==> src/rtl/spi_slave_fsm.sv <==
// SPI slave command/data sequencer: serial command word, then one memory read or write.
// Latency: mem_addr valid the clk after the last command bit; read data on MISO after one load clk; write strobe the clk after the last data bit.
// Backpressure: none; the SPI master paces every bit, and chip-select deassertion aborts the transfer at any point.
//
// Ports:
//   clk, reset_n          system clock, synchronous active-low reset
//   cs_cond               conditioned chip select (active low)
//   sclk_pos, sclk_neg    one-clk pulses on conditioned SCLK rising / falling edges
//   mosi_cond             conditioned MOSI level
//   miso, miso_oe         serial read data and its tri-state enable
//   mem_addr              address latched from the command word
//   mem_wdata, mem_we     write data and one-clk write strobe
//   mem_rdata             combinational read data for mem_addr
module spi_slave_fsm #(
   parameter int ADDR_W = 7,
   parameter int DATA_W = 8
) (
   input  logic              clk,
   input  logic              reset_n,
   input  logic              cs_cond,
   input  logic              sclk_pos,
   input  logic              sclk_neg,
   input  logic              mosi_cond,
   output logic              miso,
   output logic              miso_oe,
   output logic [ADDR_W-1:0] mem_addr,
   output logic [DATA_W-1:0] mem_wdata,
   output logic              mem_we,
   input  logic [DATA_W-1:0] mem_rdata
);

   localparam int MAX_BITS = ((ADDR_W + 1) > DATA_W) ? (ADDR_W + 1) : DATA_W;
   localparam int CNT_W    = $clog2(MAX_BITS + 1);

   // Counter value seen on the clk that carries the final bit of each phase
   localparam logic [CNT_W-1:0] CMD_LAST  = CNT_W'(ADDR_W);
   localparam logic [CNT_W-1:0] DATA_LAST = CNT_W'(DATA_W - 1);
   localparam logic [CNT_W-1:0] CNT_ONE   = CNT_W'(1);

   typedef enum logic [2:0] {
      IDLE,
      GET_CMD,
      READ_LOAD,
      READ_SHIFT,
      WRITE_SHIFT,
      WRITE_COMMIT,
      DONE
   } state_t;

   state_t            state;
   logic [CNT_W-1:0]  cnt;
   // Only the address bits need storage: the R/W bit is the last one in and
   // is acted on directly from mosi_cond on the completing clk.
   logic [ADDR_W-1:0] cmd_sr;
   logic [DATA_W-1:0] rd_sr;
   logic [DATA_W-1:0] wr_sr;
   logic [DATA_W-1:0] wdata_q;
   logic              commit_ok;

   always_ff @(posedge clk) begin
      if (!reset_n) begin
         state    <= IDLE;
         cnt      <= '0;
         cmd_sr   <= '0;
         rd_sr    <= '0;
         wr_sr    <= '0;
         mem_addr <= '0;
         wdata_q  <= '0;
      end else if (cs_cond) begin
         // Deselect wins over everything: drop partial data and go home.
         // In IDLE this simply holds; SCLK pulses are never looked at here.
         state  <= IDLE;
         cnt    <= '0;
         cmd_sr <= '0;
         rd_sr  <= '0;
         wr_sr  <= '0;
      end else begin
         case (state)
            IDLE: begin
               state <= GET_CMD;
               cnt   <= '0;
            end

            GET_CMD: begin
               if (sclk_pos) begin
                  if (cnt == CMD_LAST) begin
                     mem_addr <= cmd_sr;
                     cnt      <= '0;
                     state    <= mosi_cond ? READ_LOAD : WRITE_SHIFT;
                  end else begin
                     cmd_sr <= {cmd_sr[ADDR_W-2:0], mosi_cond};
                     cnt    <= cnt + CNT_ONE;
                  end
               end
            end

            READ_LOAD: begin
               rd_sr <= mem_rdata;
               state <= READ_SHIFT;
            end

            READ_SHIFT: begin
               // A rising edge takes precedence; a coincident falling edge
               // must not advance the data.
               if (sclk_pos) begin
                  if (cnt == DATA_LAST) begin
                     cnt   <= '0;
                     state <= DONE;
                  end else begin
                     cnt <= cnt + CNT_ONE;
                  end
               end else if (sclk_neg) begin
                  rd_sr <= {rd_sr[DATA_W-2:0], 1'b0};
               end
            end

            WRITE_SHIFT: begin
               if (sclk_pos) begin
                  wr_sr <= {wr_sr[DATA_W-2:0], mosi_cond};
                  if (cnt == DATA_LAST) begin
                     cnt   <= '0;
                     state <= WRITE_COMMIT;
                  end else begin
                     cnt <= cnt + CNT_ONE;
                  end
               end
            end

            WRITE_COMMIT: begin
               wdata_q <= wr_sr;
               state   <= DONE;
            end

            DONE: begin
               state <= DONE;
            end

            default: begin
               state <= IDLE;
            end
         endcase
      end
   end

   // The write is only real if neither deselect nor reset lands on the
   // commit clk; otherwise the bus keeps showing the last committed word.
   assign commit_ok = (state == WRITE_COMMIT) && !cs_cond && reset_n;
   assign mem_we    = commit_ok;
   assign mem_wdata = commit_ok ? wr_sr : wdata_q;

   // Decoded straight from the state flop, so these only move on clk edges.
   assign miso_oe = (state == READ_SHIFT);
   assign miso    = miso_oe & rd_sr[DATA_W-1];

endmodule
==> config.mk <==
export PLATFORM = asap7
export DESIGN_NAME = spi_slave_fsm
export DESIGN_NICKNAME = d
export VERILOG_FILES = /design/src/rtl/spi_slave_fsm.sv
export SDC_FILE = /design/constraint.sdc
export NUM_CORES = 1
export LEC_CHECK = 0
export ABC_CLOCK_PERIOD_IN_PS = 335
export BUFFER_PORTS_ARGS = -buffer_cell BUFx2_ASAP7_75t_R
export CORE_UTILIZATION = 50
export CORNER = WC
export DETAILED_ROUTE_END_ITERATION = 6
export PLACE_DENSITY = 0.75
export SYNTH_ARGS = -nofsm -noshare
export SYNTH_HDL_FRONTEND = slang
export SYNTH_SLANG_ARGS = --single-unit
export TNS_END_PERCENT = 20
==> constraint.sdc <==
# times in ps, capacitances in fF
create_clock -name clk -period 335 [get_ports clk]
set_clock_uncertainty 5 [all_clocks]
set_input_delay 0 -clock clk [delete_from_list [all_inputs] [get_ports clk]]
set_output_delay 0 -clock clk [all_outputs]
set_load 5 [all_outputs]
### Word-level counts from Yosys, hierarchy flattened

Cells that the tools add are included.

* add/sub/neg operators: 1
* eq/ne operators: 16
* mux-type cells: 15
* bitwise gates (word level): 4
* reduce and logical (&&, ||, !) cells: 16

Operators by type and width (count)
* two-way mux 8 bit: 3
* two-way mux 3 bit: 7
* one-hot mux 3 bit (6 select lines): 1
* one-hot mux 8 bit (2 select lines): 1
* != test 2 bit (second input constant): 7
* == test 3 bit (second input constant): 3
* two-way mux 4 bit: 2
* one-hot mux 4 bit (2 select lines): 1
* == test 3 x 2 -> 1 bit (second input constant): 2
* AND reduction 2 bit: 3
* AND reduction 3 bit: 2
* AND reduction 6 bit: 1
* adder 4 x 1 -> 4 bit (second input constant): 1
* == test 4 x 3 -> 1 bit (second input constant): 1
* != test 2 x 1 -> 1 bit (second input constant): 2
* AND reduction 4 bit: 1
* nonzero test 2 bit: 2
* OR reduction 2 bit: 2
* == test 3 x 1 -> 1 bit (second input constant): 1
* logical NOT 3 bit: 1
* NOT 1 bit: 3
* OR reduction 3 bit: 1
* logical AND 1 bit: 2
* AND 1 bit: 1
* logical NOT 1 bit: 1

* bits in registers: 45
* bits of input ports: 14
* logic and storage cells: 59

### Logic depth before layout (Yosys ltp)

* word-level depth: 4
* gate-level depth with buffers: 7

### Worst setup path before layout

No wires, ideal clock.

* path type: register -> register
* start point: register cnt[0]
* end point: register state[1]
* arrival: 316.6 ps
* data required time: 302.4 ps
* path slack: -14.1 ps
* stages on the path, launching flop included: 7
* path buffers: 2
* clock period less this slack: 349.1 ps
* path through: DFFHQNx1 -> NOR2x1 -> AND4x1 -> BUFx3 -> AO21x1 -> OA211x2 -> BUFx2

* cells in the longest elaborated chain, start to end: 3
* elaborated cells on any way between the ends: 5
* those cells by class: eq/ne: 4; reduce/logical: 1

RTL lines
* start, declared: line 51 `logic [CNT_W-1:0] cnt;`
* start signal, assigned: line 92 `cnt <= cnt + CNT_ONE;`
* start signal, assigned: line 110 `cnt <= cnt + CNT_ONE;`
* start signal, assigned: line 124 `cnt <= cnt + CNT_ONE;`
* == test 4 x 3 -> 1 bit *: line 86, 106, 120
* != test 2 bit (no line) / != test 2 x 1 -> 1 bit (equally long branches)
* AND reduction 6 bit (no line) *
* end signal, assigned: line 89 `state <= mosi_cond ? READ_LOAD : WRITE_SHIFT;`
* end, declared: line 50 `state_t state;`

Every way passes the cells marked *; elsewhere a longest branch is shown, timed or not.
A chain may end at the register's enable or synchronous reset.

### Worst setup path in the final report

* start point: register state[1]
* end point: output port mem_wdata[5]

* cells in the longest elaborated chain, start to end: 4

RTL lines
* == test 3 bit: line 147 `assign commit_ok = (state == WRITE_COMMIT) && !cs_cond && reset_n;`
* logical AND 1 bit (2 in a row): line 147
* two-way mux 8 bit: line 149 `assign mem_wdata = commit_ok ? wr_sr : wdata_q;`
* end, declared: line 27 `output logic [DATA_W-1:0] mem_wdata,`

No other way between the ends.

==> impl_results.md <==
- RR Startpoint: state[1]
- Asr flop ratio synth: 0
- Status: finished with violations
- Nets: 329
- Initial Utilization: 0.510
- Synth Instances: 257
- TritonCTS clock tree: built
- HP Start: mem_rdata[0]
- Count of pins over their slew limit: 0
- Reg clk slew, reported paths: 65 ps
- CTS max path bufs: 2
- Root Driver: BUFx2
- Final HPWL DP: around 380 um
- Worst VDD drop: 1970 uV
- Seq cells post-synth: 45
- Placer Congestion: 0.503
- First-pass GRT wire length: between 900 and 1000 um
- Cell variety after synth: 29
- Period Utilization, post-route: 1.29
- P_leak: 590 nW
- Clock Sinks: 45
- Worst stage delay on the critical path: around 110 ps
- WL final: 568 um
- Total grt overflow: 0
- WS Path Type: flip-flop to output pin
- Buffers added on ports: 31
- M4 WL post-DR: 51 um
- Psw: about 48 uW
- Final hold viol count: 0
- Cell chain of the critical path: INVx4, OR5x1, BUFx10, NAND2x1, OA21x2, BUFx4f
- Drt pass-1 iters: 4
- Clk Latency, worst-skew pair: 83 ps
- H-tree levels: 2
- Complex-gate fraction of the synthesized area: 0.293
- CP max-delay cell: DFFHQNx1
- Failing checks: negative setup slack
- CORE AREA: 66.0 sq um
- Area grow syn2layout: 19.0%
- DR vias/cell: 6.23
- Largest family of logic cells by synthesized area: compound AO/OA/AOI/OAI gates
- Ys flop type: DFFHQNx1
- Slew HR: 0.573
- Hold Path Cell Cnt: 6
- Power Dens Cells: around 5000 mW/mm^2
- DIE HEIGHT: 10.2 um
- Simple-gate area share of the yosys netlist: 0.139
- Syn. warnings: 1
- Via count: 2,341
- Power share of the combinational group: 0.087
- Final setup vio count: 42
- Hold Crit Class: primary input to flip-flop
- Vias in the first global route: 2,192
- DR WL/cell: 1.51 um
- MaxCap Viol Count: 0
- Worst slew pin tran: 137 ps
- Worst-case reg-to-reg path depth: 6
- Clock share of power: 0.290
- Switching fraction of total power: 0.236
- WP buf/inv: 3
- Adder and majority gate portion of the synthesized area: 0
- Util after Layout: 0.607
- Syn_area_per_cell: 0.131 sq um
- Syn Std Cell Area: ~34 sq um
- Inserted Clock Buffers: 5
- CP top delay family: flip-flops
- XOR/XNOR share of the synthesized area: 0
- M2 WL: 225 um
- Startpoint type of the worst setup path: flip-flop
- Worst path depth: 6
- Post-synthesis sequential area ratio: 0.389
- Worst-path maximum fanout: 12
- Int Pwr: 153 uW
- Share of cells above drive strength 1: 0.506
- # diodes: 0
- Max Fclk: 2310 MHz
- ANT nets after route: 0
- WP data arrival: 427 ps
- 1st-iter DRT viols: 67
- DRC Markers: 0
- Die width: between 10 and 15 um
- Origin of the worst setup path: state[1]
- GRT Overall Usage: 0.0700
- Ports: 32
- RSZ-0062 raised after global routing: true
- Seq pwr share: 0.623
- Syn_nets: 271
- DR WL M3: roughly 280 um
- Die area: 104 sq um
- Final Worst Setup Slack: -97.3 ps
- Dpl ws: -2.84 ps
- Largest net degree at the start of global routing: 25
- Setup crit end kind: output pin
- WP data required: between 300 and 400 ps
- Crit path time final: 432 ps
- Row cnt: 30
cells in the mapped netlist, drive strengths merged (2+ instances only):
| cell | number | area [sq um] |
|---|---|---|
| AND3 | 4 | 0.350 |
| INV | 38 | 1.76 |
| AO21 | 21 | 1.84 |
| OAI21 | 2 | 0.233 |
| AND2 | 3 | 0.262 |
| NAND2 | 28 | 2.45 |
| AND4 | 5 | 0.554 |
| DFFHQN | 45 | 13.1 |
| NOR2 | 4 | 0.350 |
| OAI22 | 8 | 1.17 |
| AOI221 | 6 | 1.22 |
| OA21 | 8 | 0.816 |
| OR3 | 2 | 0.190 |
| OR4 | 2 | 0.204 |
| BUF | 40 | 4.26 |
| OA211 | 35 | 4.08 |
power groups by stage:
stage	Sequential [mW]	Clock [mW]	Combinational, mW
5_1_grt	0.126	0.0627	0.0183
3_5_place_dp	0.131	0	0.0131
2_1_floorplan	0.131	0	0.00957
3_3_place_gp	0.131	0	0.0129
4_1_cts	0.125	0.0595	0.0171
6_report	0.125	0.0585	0.0175
sequential cells by signal, indices dropped and copies added (netlist names):
register  count
wdata_q       8
cnt           4
cmd_sr        7
state         3
mem_addr      7
rd_sr         8
wr_sr         8
cell usage in the layout (no fill, tap or decap), types with 6 or more instances in the layout:
cell type  count
DFFHQNx1      45
AO21x1        20
OA211x2       35
OAI22x1        8
BUFx2         71
AOI221x1       6
NAND2x1       25
BUFx3          9
INVx1         35
BUFx6f        14
OA21x2         8
area by class of cell:
type / instances / area (sq um)
Fill cell: 328 / 25.9
Sequential cell: 45 / 13.1
Clock buffer: 7 / 0.554
Clock inverter: 1 / 0.0729
Tap cell: 60 / 1.75
Timing Repair Buffer: 91 / 8.00
Inverter: 38 / 1.78
Multi-Input combinational cell: 134 / 14.8
worst paths after layout:
check,to,slack (ps)
max,mem_wdata[5],-97
min,rd_sr[0],4
max reg2reg,cnt[2],-35
min reg2reg,wdata_q[7],71
routing by layer:
metal / up-vias / global-route usage / share of wire
M2: 1235 / 0.158 / 0.40
M4: 19 / 0.0252 / 0.090
M6: 0 / 0 / 0
M7: - / 0 / 0
M1: 974 / - / -
M3: 113 / 0.139 / 0.48
M5: 0 / 0.0192 / 0.026
worst min-delay path: stages:
cell	delay, ps
BUFx2	23
BUFx2	26
BUFx2	27
INVx1	10
OR4x1	24
AOI21x1	14
what timing repair did:
action                                  4_1_cts  5_1_grt
pin swaps                                    16       13
endpoints found under the setup margin       36       47
cloned                                        0        1
setup buffers                                 1        4
hold endpoints to repair                     19        1
resized for setup                            37       10
hold buffers                                 26        1
through the flow:
stage | cell area (sq um) | std cells | hold slack (ps) | setup TNS (ps) | total power [mW]
floorplan | 33.7 | 257 | 15.0 | -112 | 0.140
global placement | 35.8 | 335 | 43.3 | 0 | 0.144
detailed placement | 35.8 | 335 | 43.7 | -18.1 | 0.144
CTS | 39.4 | 370 | 1.95 | -1359 | 0.202
global route | 40.1 | 376 | 1.74 | -1953 | 0.207
finish | 40.1 | 376 | 4.17 | -1496 | 0.201
kinds of logic (layout without fill, tap and decap cells):
family                 count (synthesis)  in the layout
AOI/OAI and AO/OA                     83             83
buffers and inverters                 78            137
DFF                                   45             45
and+or+nand+nor                       51             51
Power figures use the tool's default switching activity.
